### src/rtl/rep3_pkg.sv
// rtl/rep3_pkg.sv - shared state type and repetition factor for the rep3 serial link
package rep3_pkg;

  typedef enum logic {IDLE, SEND} rep3_state_t;

  // Also used by the receiver-side voter wrapper; both ends must agree.
  localparam int REP_COUNT = 3;

endpackage

### src/rtl/rep3_sym_counter.sv
// rtl/rep3_sym_counter.sv - modulo-3 sample counter with enable, clear and last_rep flag
module rep3_sym_counter
  import rep3_pkg::*;
(
  input  logic       clk,
  input  logic       rst,
  input  logic       en,
  input  logic       clr,
  output logic [1:0] count,
  output logic       last_rep
);

  assign last_rep = (count == 2'(REP_COUNT - 1));

  always_ff @(posedge clk or posedge rst) begin
    if (rst) begin
      count <= '0;
    end else if (clr) begin
      count <= '0;
    end else if (en) begin
      count <= last_rep ? 2'd0 : count + 2'd1;
    end
  end

endmodule

### src/rtl/rep3_tx.sv
// rtl/rep3_tx.sv - triple-repetition LSB-first serial transmitter with valid/ready word input
// Optional even-parity bit appended after the MSB when REP3_TX_PARITY_EN is defined.
module rep3_tx
  import rep3_pkg::*;
#(
  parameter int WIDTH = 8
) (
  input  logic             clk,
  input  logic             rst,
  input  logic [WIDTH-1:0] data_in,
  input  logic             valid_in,
  output logic             ready_out,
  output logic             tx_out,
  output logic             tx_valid,
  output logic             done
);

`ifdef REP3_TX_PARITY_EN
  localparam int FRAME_BITS = WIDTH + 1;
`else
  localparam int FRAME_BITS = WIDTH;
`endif
  localparam int BW = $clog2(WIDTH + 1);
  localparam logic [BW-1:0] LAST_BIT = BW'(FRAME_BITS - 1);

  rep3_state_t           state, state_n;
  logic [FRAME_BITS-1:0] shreg, shreg_n;
  logic [BW-1:0]         bit_cnt, bit_cnt_n;
  logic [1:0]            rep_cnt;
  logic                  last_rep;
  logic                  sending;
  logic                  frame_end;
  logic                  accept;

  assign sending   = (state == SEND);
  // Last sample of the last bit: frame closes here and a new word may be taken.
  assign frame_end = sending && (bit_cnt == LAST_BIT) && (rep_cnt == 2'd2);
  assign ready_out = (state == IDLE) || frame_end;
  assign accept    = valid_in && ready_out;

  rep3_sym_counter u_rep_cnt (
    .clk      (clk),
    .rst      (rst),
    .en       (sending),
    .clr      (accept),
    .count    (rep_cnt),
    .last_rep (last_rep)
  );

  always_ff @(posedge clk or posedge rst) begin
    if (rst) begin
      state <= IDLE;
    end else begin
      state <= state_n;
    end
  end

  always_comb begin
    state_n   = state;
    shreg_n   = shreg;
    bit_cnt_n = bit_cnt;
    if (accept) begin
      state_n   = SEND;
      bit_cnt_n = '0;
`ifdef REP3_TX_PARITY_EN
      shreg_n   = {^data_in, data_in};
`else
      shreg_n   = data_in;
`endif
    end else if (sending && last_rep) begin
      shreg_n = shreg >> 1;
      if (frame_end) begin
        state_n   = IDLE;
        bit_cnt_n = '0;
      end else begin
        bit_cnt_n = bit_cnt + BW'(1);
      end
    end
  end

  // Outputs are registered from next-state values so a word accepted at an
  // edge puts its first sample on the line right after that same edge.
  always_ff @(posedge clk or posedge rst) begin
    if (rst) begin
      shreg    <= '0;
      bit_cnt  <= '0;
      tx_out   <= 1'b0;
      tx_valid <= 1'b0;
      done     <= 1'b0;
    end else begin
      shreg    <= shreg_n;
      bit_cnt  <= bit_cnt_n;
      tx_out   <= (state_n == SEND) && shreg_n[0];
      tx_valid <= (state_n == SEND);
      done     <= frame_end;
    end
  end

endmodule

### config.mk
export PLATFORM = asap7
export DESIGN_NAME = rep3_tx
export DESIGN_NICKNAME = d
export VERILOG_FILES = /design/src/rtl/rep3_pkg.sv /design/src/rtl/rep3_sym_counter.sv /design/src/rtl/rep3_tx.sv
export SDC_FILE = /design/constraint.sdc
export NUM_CORES = 1
export LEC_CHECK = 0
export BUFFER_PORTS_ARGS = -buffer_cell BUFx2_ASAP7_75t_R
export CELL_PAD_IN_SITES_DETAIL_PLACEMENT = 0
export CELL_PAD_IN_SITES_GLOBAL_PLACEMENT = 2
export CORE_MARGIN = 3
export CORE_UTILIZATION = 34
export CORNER = TC
export DETAILED_ROUTE_END_ITERATION = 7
export PLACE_DENSITY = 0.86
export SLEW_MARGIN = 20
export SYNTH_ARGS = -nofsm -noshare
export SYNTH_HDL_FRONTEND = slang
export SYNTH_SLANG_ARGS = --single-unit
### constraint.sdc
# times in ps, capacitances in fF
create_clock -name clk -period 210 [get_ports clk]
set_input_delay 52.5 -clock clk [delete_from_list [all_inputs] [get_ports clk]]
set_output_delay 52.5 -clock clk [all_outputs]
set_load 2 [all_outputs]
==> results by group, run 1 <==
Outcome
  – Status: complete, but fails checks
  – Failing checks: setup timing

Floorplanning
  – Row count: 22
  – Die Y: 12.29 µm
  – Core Footprint: 37.21 µm²
  – Initial core utilization: 36.21%
  – Ports: 15
  – Die footprint: 151.1 µm²
  – Die X: 12.29 µm

GRT
  – GRT Util Overall: 2.248%
  – Grt M4 use: 1.559%
  – Grt total ovfl: 0
  – Vias in the first global route: 977
  – GRT busiest layer: M3
  – M3 Resource Use GR: 4.391%
  – First-pass GRT wire length: 442 µm
  – Largest net degree at the start of global routing: 18
  – M2 Use GR: 4.209%

Clock network
  – Hold Buf Count CTS: 0
  – Clock latency on the worst-skew pair: 44 ps
  – Clk slew on worst S/H paths: 29 ps
  – CTS tree: done
  – Clock sink total: 17
  – H-tree lvl count: 1
  – Clk buf depth: 2
  – Number of clock buffers inserted by TritonCTS: 3
  – Root Driver: BUFx2

Synth
  – Syn Std Cell Area: 13.47 µm²
  – Register bit total from synthesis: 17
  – Yosys warns: 1
  – Cell count after synthesis: 90
  – Yosys cell types: 27
  – Syn_area_per_cell: 0.1497 µm²
  – Sequential area share after synthesis: 47.84%

Worst hold path
  – Hold EP: shreg[7]
  – Worst Hold Depth: 2
  – Hold wc startpoint: data_in[7]
  – Worst min path class: primary input to flip-flop

Timing
  – Clock skew: 3.465 ps
  – Relative slew slack: 54.06%
  – Crit path time final: 241.4 ps
  – Setup violators final: 14
  – Max Fclk: 4143 MHz
  – Tightest Pin Transition: 147.0 ps
  – RSZ-0062 raised after global routing: yes
  – Hold Violations, Final: 0
  – Slew Limit Fails: 0
  – Setup ws final: -31.36 ps
  – Crit share post-route: 114.9%

Place
  – Port Buf Inserts: 14
  – Routability cong.: 0.4639
  – DP Cell Count: 173
  – HPWL Detailed: 209.9 µm
  – Post-placement cell area: 17.10 µm²
  – Setup WS pre-CTS: -10.74 ps

Final layout
  – Post-route cell area: 18.55 µm²
  – FILL cells: 196
  – Finished Layout Cells: 186
  – Nets: 154
  – Fin util: 49.84%
  – # diodes: 0
  – Area delta synth->final: 37.66%
  – Ratio of cells with drive above 1 in the final layout: 40.85%

Setup path
  – Crit-path cells: AND2x2 > AO31x2 > BUFx6f
  – Critical path arrival: 189 ps
  – CP delay by family, top: flip-flops
  – Kind of critical path: flip-flop to output pin
  – Worst Setup End Kind: output pin
  – Crit path max fanout: 3
  – Reg2Reg Capture Point: shreg[4]
  – Slowest cell delay on critical path: 73 ps
  – Critical Path RT: 158 ps
  – CP Launch Type: flip-flop
  – Reg2Reg Setup Slack: -30 ps
  – Worst r2r path cells: 6
  – Slowest cell on crit path: DFFASRHQNx1
  – Worst reg2reg startpoint: u_rep_cnt.count[0]
  – CP bufs+invs: 1

Drt
  – Pre-antenna DRT Iters: 2
  – Initial DRC Count: 31
  – Wire length per cell: 1.495 µm
  – M2 WL: 106 µm
  – DRC Markers: 0
  – M3 wire length: 130 µm
  – M4 WL: 27 µm
  – Drt via density: 5.344
  – WL final: 278 µm
  – Final ANT Viol Nets: 0
  – Vias: 994

Pwr
  – Sequential power share: 37.2%
  – Internal: 0.0002564 W
  – Max IR drop VDD: 4802 µV
  – Switching power: 0.0001492 W
  – Leakage: 13.91 nW
  – PwrDens: 21870 mW/mm²
  – Sw frac: 36.78%
  – Clk pwr share: 12.0%
  – Combinational Power Share: 50.8%

Flow run
  – Maxcap violations: 0
==> synthesized netlist by cell type (all sizes together) <==
cell	instances	share of area, %
NAND2	5	3.7
AND3	9	6.0
OA211	1	0.87
AOI21	1	0.87
TIEHI	1	0.32
OR3	7	4.5
OR4	1	0.76
AND4	1	0.76
AO31	1	1.7
AO32	1	0.87
BUF	5	5.4
AND2	1	0.65
INV	18	6.1
AO21	2	1.3
AO221	6	7.1
OA31	1	1.6
NOR3	1	1.2
OR2	1	0.65
NOR2	7	4.5
AOI221	1	1.5
DFFASRHQN	17	48
OAI21	2	1.7
==> power by group through the flow <==
stage	clock (W)	sequential [W]	combinational [W]
after floorplan	0	0.000159	0.000136
after global placement	0	0.000155	0.000187
after detailed placement	0	0.000155	0.000189
after CTS	0.0000499	0.000152	0.000196
after global routing	0.0000531	0.000153	0.000219
final	0.0000487	0.000151	0.000206
==> kinds of logic after synthesis <==
group	count (synthesis)	share of synthesized area (%)
buffers and inverters	23	11.47
DFF	17	47.84
other	1	0.3247
and+or+nand+nor	33	22.73
AOI/OAI and AO/OA	16	17.64
==> per-stage QoR <==
stage | power [W] | hold WS [ps] | setup TNS (ps)
4_1_cts | 0.0003980 | 27.04 | -261.9
2_1_floorplan | 0.0002950 | 63.44 | -5.619
3_3_place_gp | 0.0003418 | 68.91 | -54.36
3_5_place_dp | 0.0003442 | 68.31 | -62.96
5_1_grt | 0.0004249 | 24.43 | -316.7
6_report | 0.0004056 | 27.61 | -244.4
==> final cells by class <==
cell class	instances	area, µm²	area share (%)
Tie cell	17	0.7436	4.009
Tap cell	44	1.283	6.918
Multi-Input combinational cell	51	5.817	31.37
Sequential cell	17	6.444	34.75
Clock buffer	4	0.2916	1.572
Timing Repair Buffer	35	3.120	16.82
Inverter	18	0.8456	4.560
==> worst max-delay path by stage <==
stage / start / to / cells past startpoint
after floorplan: bit_cnt[2] / shreg[1] / 5
after global placement: u_rep_cnt.count[0] / shreg[5] / 4
after detailed placement: tx_valid / bit_cnt[2] / 4
after CTS: u_rep_cnt.count[0] / ready_out / 3
after global routing: u_rep_cnt.count[0] / ready_out / 3
final: u_rep_cnt.count[0] / ready_out / 3
==> per-layer routing <==
metal	up-vias	share of wire [%]
M7	-	0
M6	0	0
M5	0	4.7
M4	11	9.7
M3	46	47
M2	545	38
M1	392	-
==> sequential cells by signal, summed over array words and instances, names as in the netlist <==
signal / count
done: 1
u_rep_cnt.count: 2
shreg: 8
tx_valid: 1
tx_out: 1
bit_cnt: 4
==> timing repair <==
item	in CTS	in global routing
gates cloned	1	1
pin swaps	4	2
endpoints found under the setup margin	12	17
hold endpoints to repair	0	0
setup buffers	4	3
resized for setup	6	1
==> cell usage in the layout (no fill, tap or decap), types with 2 or more instances in the layout <==
| master | netlist | layout |
|---|---|---|
| OA31x2 | 1 | 2 |
| OAI21x1 | 2 | 2 |
| NOR2x1 | 7 | 7 |
| TIEHIx1 | 1 | 17 |
| BUFx3 | 2 | 19 |
| AO221x2 | 6 | 6 |
| INVx1 | 16 | 15 |
| BUFx6f | 2 | 4 |
| INVx2 | 2 | 2 |
| AO21x1 | 2 | 2 |
| NAND2x2 | 1 | 2 |
| NAND2x1 | 4 | 4 |
| BUFx2 | 0 | 16 |
| AND3x1 | 8 | 7 |
| OR3x1 | 7 | 7 |
| AND3x2 | 1 | 2 |
| DFFASRHQNx1 | 17 | 17 |
==> worst reg2reg max path, stage by stage (launching register included) <==
cell and delay (ps):
DFFASRHQNx1 71, AND2x2 28, AO31x2 25, BUFx3 31
BUFx6f 24, AND3x1 23, AO221x2 22
Note: power is estimated with default switching activity, not from simulation.
==> inputs of run 2 (changes only) <==
- CORE_UTILIZATION: 34 -> 33
- SYNTH_HIERARCHICAL: not set -> 1
- SYNTH_MINIMUM_KEEP_SIZE: not set -> 0
==> run 2 against run 1 <==
  * The run still ends with setup timing unresolved
  * Cell count is 5.4% higher
  * Count of clock-buffer cells in the layout stayed put
  * Global-route usage is 0.13 points higher
  * Synthesized cell count is 5.6% higher
  * Clock power is 2% higher
  * Fmax is 16% lower
  * Wire length is 7.9% higher
  * Register-to-register slack worse by 28 ps
  * Sequential power is 13% higher
  * Critical endpoint unchanged
  * Largest power group unchanged
==> results by group, run 2 <==
Timing
  – Setup ws final: -75.84 ps
  – Setup violators final: 18
  – Crit share post-route: 136.1%
  – Slew Limit Fails: 0
  – Final hold slack: 18.99 ps
  – Setup tns final: -891.2 ps
  – Max Fclk: 3498 MHz
  – RSZ-0062 raised after global routing: yes
  – Tightest Pin Transition: 135.2 ps
  – Clock skew: 3.424 ps
  – Crit path time final: 285.8 ps
  – Relative slew slack: 57.76%
  – Hold Violations, Final: 0

Setup path
  – CP Launch Type: flip-flop
  – Crit-path cells: INVx1 > INVx1 > AND5x2 > BUFx6f > OR2x6 > BUFx6f
  – Slowest cell delay on critical path: 65 ps
  – Worst Setup End Kind: output pin
  – Critical path arrival: 233 ps
  – Crit path max fanout: 2
  – Kind of critical path: flip-flop to output pin
  – Slowest cell on crit path: DFFASRHQNx1
  – Critical Path RT: 158 ps

Final layout
  – Commonest non-fill, non-tap cells in the layout: BUFx3, DFFASRHQNx1, TIEHIx1, BUFx2, INVx1
  – Post-route cell area: 19.45 µm²
  – # diodes: 0
  – Commonest non-fill, non-tap cell in the layout: BUFx3
  – Largest regs: shreg: 8 flops, bit_cnt: 4 flops, u_rep_cnt/count: 2 flops
  – Ratio of cells with drive above 1 in the final layout: 49.34%
  – Nets: 164
  – Max FFs per register: 8
  – Reg with most FFs: shreg
  – Area delta synth->final: 45.95%

Clock network
  – Clk slew on worst S/H paths: 29 ps
  – Clk buf depth: 2
  – Clock latency on the worst-skew pair: 45 ps
  – Number of clock buffers inserted by TritonCTS: 3
  – CTS tree: done
  – H-tree lvl count: 1
  – Root Driver: BUFx2
  – Clock sink total: 17

Synth
  – Cell count after synthesis: 95
  – Most frequent cells after synthesis: DFFASRHQNx1, INVx1, AO21x1, OA211x2
  – Sequential area share after synthesis: 48.36%
  – Yosys cell types: 26
  – Syn_area_per_cell: 0.1403 µm²
  – Register bit total from synthesis: 17
  – Yosys top cell area share: 48.36%
  – Most used DFF post-synth: DFFASRHQNx1
  – Asr flop ratio synth: 100.0%
  – Largest area contributor in the netlist: DFFASRHQNx1
  – Synth area leaders: DFFASRHQNx1, AO21x1, INVx1
  – Yosys warns: 33
  – Syn Std Cell Area: 13.33 µm²

Place
  – Port Buf Inserts: 14
  – Routability cong.: 0.4716
  – HPWL Detailed: 211.6 µm
  – Post-placement cell area: 17.67 µm²

Floorplanning
  – Row count: 22
  – Die Y: 12.35 µm
  – Die X: 12.35 µm
  – Core Footprint: 37.53 µm²
  – Ports: 15
  – Die footprint: 152.6 µm²
  – Initial core utilization: 35.51%

GRT
  – First-pass GRT wire length: 460 µm
  – Vias in the first global route: 1003
  – Grt total ovfl: 0
  – GRT Util Overall: 2.381%
  – Largest net degree at the start of global routing: 16

Drt
  – Drt via density: 5.383
  – WL final: 300 µm
  – Vias: 1055
  – DRC Markers: 0
  – Initial DRC Count: 28
  – Pre-antenna DRT Iters: 2
  – Wire length per cell: 1.531 µm
  – Final ANT Viol Nets: 0

Pwr
  – PwrDens: 26030 mW/mm²
  – Max IR drop VDD: 6223 µV
  – Leakage: 16.79 nW

Outcome
  – Status: complete, but fails checks
  – Failing checks: setup timing

Worst hold path
  – Worst min path class: primary input to asynchronous set/reset pin

Flow run
  – Maxcap violations: 0
## run 2: logic make-up after synthesis
kind of cell	Yosys count	synth area share, %
flops	17	48.36
xor+xnor	2	2.407
simple gates	24	18.49
buf+inv	23	9.081
compound gates	27	21.01
other cells	2	0.6565
## run 2: power breakdown
| part | switching (W) | leakage, nW | internal [W] |
|---|---|---|---|
| sequential | 0.0000215 | 3.05 | 0.000150 |
| combinational | 0.000111 | 13.5 | 0.000174 |
| clock | 0.0000302 | 0.273 | 0.0000194 |
| total | 0.000163 | 16.8 | 0.000344 |
## run 2: layer usage
layer	vias to the layer above	global-route usage [%]	routed length, µm
M2	590	4.873	117
M6	0	0	0
M7	-	0	0
M5	0	1.283	18
M4	11	1.157	27
M1	408	-	-
M3	46	4.373	136
## run 2: what timing repair did
item,4_1_cts,5_1_grt
gates cloned,1,0
endpoints found under the hold margin,0,2
hold buffers,0,1
pin swaps,7,12
gates resized for setup,10,4
setup buffers,6,4
setup endpoints to repair,18,19
## run 2: area by class of cell
type                       instances  area (µm²)
tap                               44       1.283
timing repair buffer              40       3.776
multi-input combinational         54       5.934
sequential                        17       6.444
tie                               17      0.7436
inverter                          20      0.9769
clock buffer                       4      0.2916
fill                             225       18.08
## run 2: path summary, 6_finish.rpt
path                                    start  cells after the start                  to  slack (ps)
min in group clk                   data_in[3]                      2            shreg[3]          22
max                        u_rep_cnt/count[0]                      6           ready_out         -76
max in group asynchronous                 rst                      3          bit_cnt[2]         128
max reg2reg                u_rep_cnt/count[0]                      9            shreg[4]         -58
min                                       rst                      3  u_rep_cnt/count[0]          19
min reg2reg                        bit_cnt[2]                      2                done          71
## run 2: critical path, delay by kind of cell (launching register included)
family | cells | cell delay, ps
and+or+nand+nor | 2 | 62
DFF | 1 | 65
buffers and inverters | 4 | 60
## run 2: per-stage QoR
stage	utilization, %	total power (W)	cells	setup slack [ps]
final	51.83	0.0005062	196	-75.84
after global routing	51.83	0.0005243	196	-85.85
after CTS	50.31	0.0004919	192	-79.84
after detailed placement	47.09	0.0004389	181	-35.55
after global placement	47.09	0.0004363	181	-34.92
after floorplan	-	0.0003793	110	-38.09
==> inputs of run 3 (changes only) <==
- clock period: 210 -> 240 ps (I/O delays scaled with it)
==> run 3 against run 2 <==
  * Critical path depth is the same
  * Cell count shrank 5.1%
  * Count of clock-buffer cells in the layout unchanged
  * Wire length shrank 10%
  * Power fell by 17%
  * Sequential power is 13% lower
  * First-iteration DRC count decreased by 3.6%
  * Global-route usage fell by 0.11 points
  * The run still ends with setup timing unresolved
  * Clock power is 14% lower
==> results by group, run 3 (synthesized netlist as in run 2, its figures left out) <==
Outcome
  – Status: complete, but fails checks
  – Failing checks: setup timing

Timing
  – Setup violators final: 8
  – Final hold slack: 10.15 ps
  – Relative slew slack: 59.25%
  – Setup ws final: -51.22 ps
  – Setup tns final: -79.29 ps
  – Clock skew: 3.267 ps
  – Slew Limit Fails: 0
  – Tightest Pin Transition: 130.4 ps
  – Hold Violations, Final: 0
  – Crit share post-route: 121.3%
  – Crit path time final: 291.2 ps
  – Max Fclk: 3434 MHz
  – RSZ-0062 raised after global routing: yes

Setup path
  – Kind of critical path: flip-flop to output pin
  – Slowest cell on crit path: DFFASRHQNx1
  – Slowest cell delay on critical path: 64 ps
  – Crit-path cells: INVx1 > INVx1 > AND5x2 > BUFx3 > OR2x6 > BUFx6f
  – Most used cell, CP: INVx1
  – CP bufs+invs: 4
  – Reg2Reg Setup Slack: -7 ps
  – Critical path arrival: 231 ps
  – Crit path max fanout: 2
  – Worst reg2reg startpoint: u_rep_cnt/count[0]
  – CP delay by family, top: flip-flops
  – Critical Path RT: 180 ps
  – Worst Setup End Kind: output pin
  – Worst r2r path cells: 6
  – Reg2Reg Capture Point: shreg[4]
  – CP Launch Type: flip-flop
  – Critical path depth in cells: 6

Drt
  – DRC Markers: 0
  – Initial DRC Count: 27
  – WL final: 269 µm
  – Final ANT Viol Nets: 0
  – Pre-antenna DRT Iters: 2
  – Drt via density: 5.167
  – Wire length per cell: 1.446 µm
  – Vias: 961

Place
  – Routability cong.: 0.4684
  – HPWL Detailed: 202.2 µm
  – Port Buf Inserts: 14
  – Setup WS pre-CTS: -7.930 ps
  – DP Cell Count: 176

Final layout
  – Reg with most FFs: shreg
  – Largest regs: shreg: 8 flops, bit_cnt: 4 flops, u_rep_cnt/count: 2 flops
  – Ratio of cells with drive above 1 in the final layout: 45.77%
  – Commonest non-fill, non-tap cells in the layout: INVx1, DFFASRHQNx1, TIEHIx1, BUFx2, BUFx3
  – Finished Layout Cells: 186
  – Area delta synth->final: 36.87%
  – Nets: 154
  – # diodes: 0
  – Max FFs per register: 8

Clock network
  – Clk slew on worst S/H paths: 29 ps
  – Root Driver: BUFx2
  – Number of clock buffers inserted by TritonCTS: 3
  – Clock sink total: 17
  – CTS tree: done
  – Clock latency on the worst-skew pair: 44 ps
  – Clk buf depth: 2
  – H-tree lvl count: 1

GRT
  – Grt total ovfl: 0
  – Largest net degree at the start of global routing: 16
  – Vias in the first global route: 912
  – GRT Util Overall: 2.268%
  – First-pass GRT wire length: 445 µm

Floorplanning
  – Row count: 22
  – Die footprint: 152.6 µm²
  – Ports: 15
  – Core Footprint: 37.53 µm²
  – Initial core utilization: 35.51%
  – Die Y: 12.35 µm
  – Die X: 12.35 µm

Pwr
  – Clk pwr share: 10.2%
  – Sw frac: 32.30%
  – PwrDens: 22940 mW/mm²
  – Internal: 0.0002832 W
  – Switching power: 0.0001352 W
  – Combinational Power Share: 54.1%
  – Max IR drop VDD: 5999 µV
  – Leakage: 14.36 nW
  – Sequential power share: 35.7%

Worst hold path
  – Worst min path class: primary input to asynchronous set/reset pin

Flow run
  – Maxcap violations: 0
## run 3: changes by cell type in the layout (fill, tap and decap cells not counted), sizes merged
cell and delta:
OAI21 -1, BUF -9
## run 3: area by class of cell
class | instances | area, µm²
multi-input combinational | 53 | 5.701
inverter | 20 | 0.9623
tap | 44 | 1.283
timing repair buffer | 31 | 2.814
tie | 17 | 0.7436
fill | 215 | 19.29
sequential | 17 | 6.444
clock buffer | 4 | 0.2916
## run 3: how the worst max path moves through the flow
| stage | from | to |
|---|---|---|
| 2_1_floorplan | u_rep_cnt/count[0] | shreg[4] |
| 3_3_place_gp | bit_cnt[2] | ready_out |
| 3_5_place_dp | bit_cnt[2] | ready_out |
| 4_1_cts | bit_cnt[0] | ready_out |
| 5_1_grt | u_rep_cnt/count[0] | ready_out |
| 6_report | u_rep_cnt/count[0] | ready_out |
## run 3: layer usage
metal | track usage [%] | wire (µm)
M4 | 1.183 | 23
M7 | 0 | 0
M6 | 0 | 0
M3 | 4.073 | 120
M5 | 0.9893 | 14
M2 | 4.876 | 111
## run 3: through the flow
| stage | utilization [%] | total power [W] | area (µm²) |
|---|---|---|---|
| after floorplan | - | 0.0003320 | 14.23 |
| after global placement | 46.08 | 0.0003708 | 17.29 |
| after detailed placement | 46.08 | 0.0003725 | 17.29 |
| after CTS | 48.60 | 0.0004206 | 18.24 |
| after global routing | 48.60 | 0.0004367 | 18.24 |
| final | 48.60 | 0.0004184 | 18.24 |
## run 3: what timing repair did
action                     4_1_cts  5_1_grt
setup buffers                    6        0
pin swaps                        6        1
resized for setup                4        0
setup endpoints to repair        9       14
hold buffers                     0        0
## run 3: power groups by stage
stage	combinational (W)	sequential, W	clock (W)
2_1_floorplan	0.000173	0.000159	0
3_5_place_dp	0.000219	0.000153	0
4_1_cts	0.000228	0.000150	0.0000434
6_report	0.000226	0.000149	0.0000428
5_1_grt	0.000239	0.000152	0.0000458
3_3_place_gp	0.000218	0.000153	0
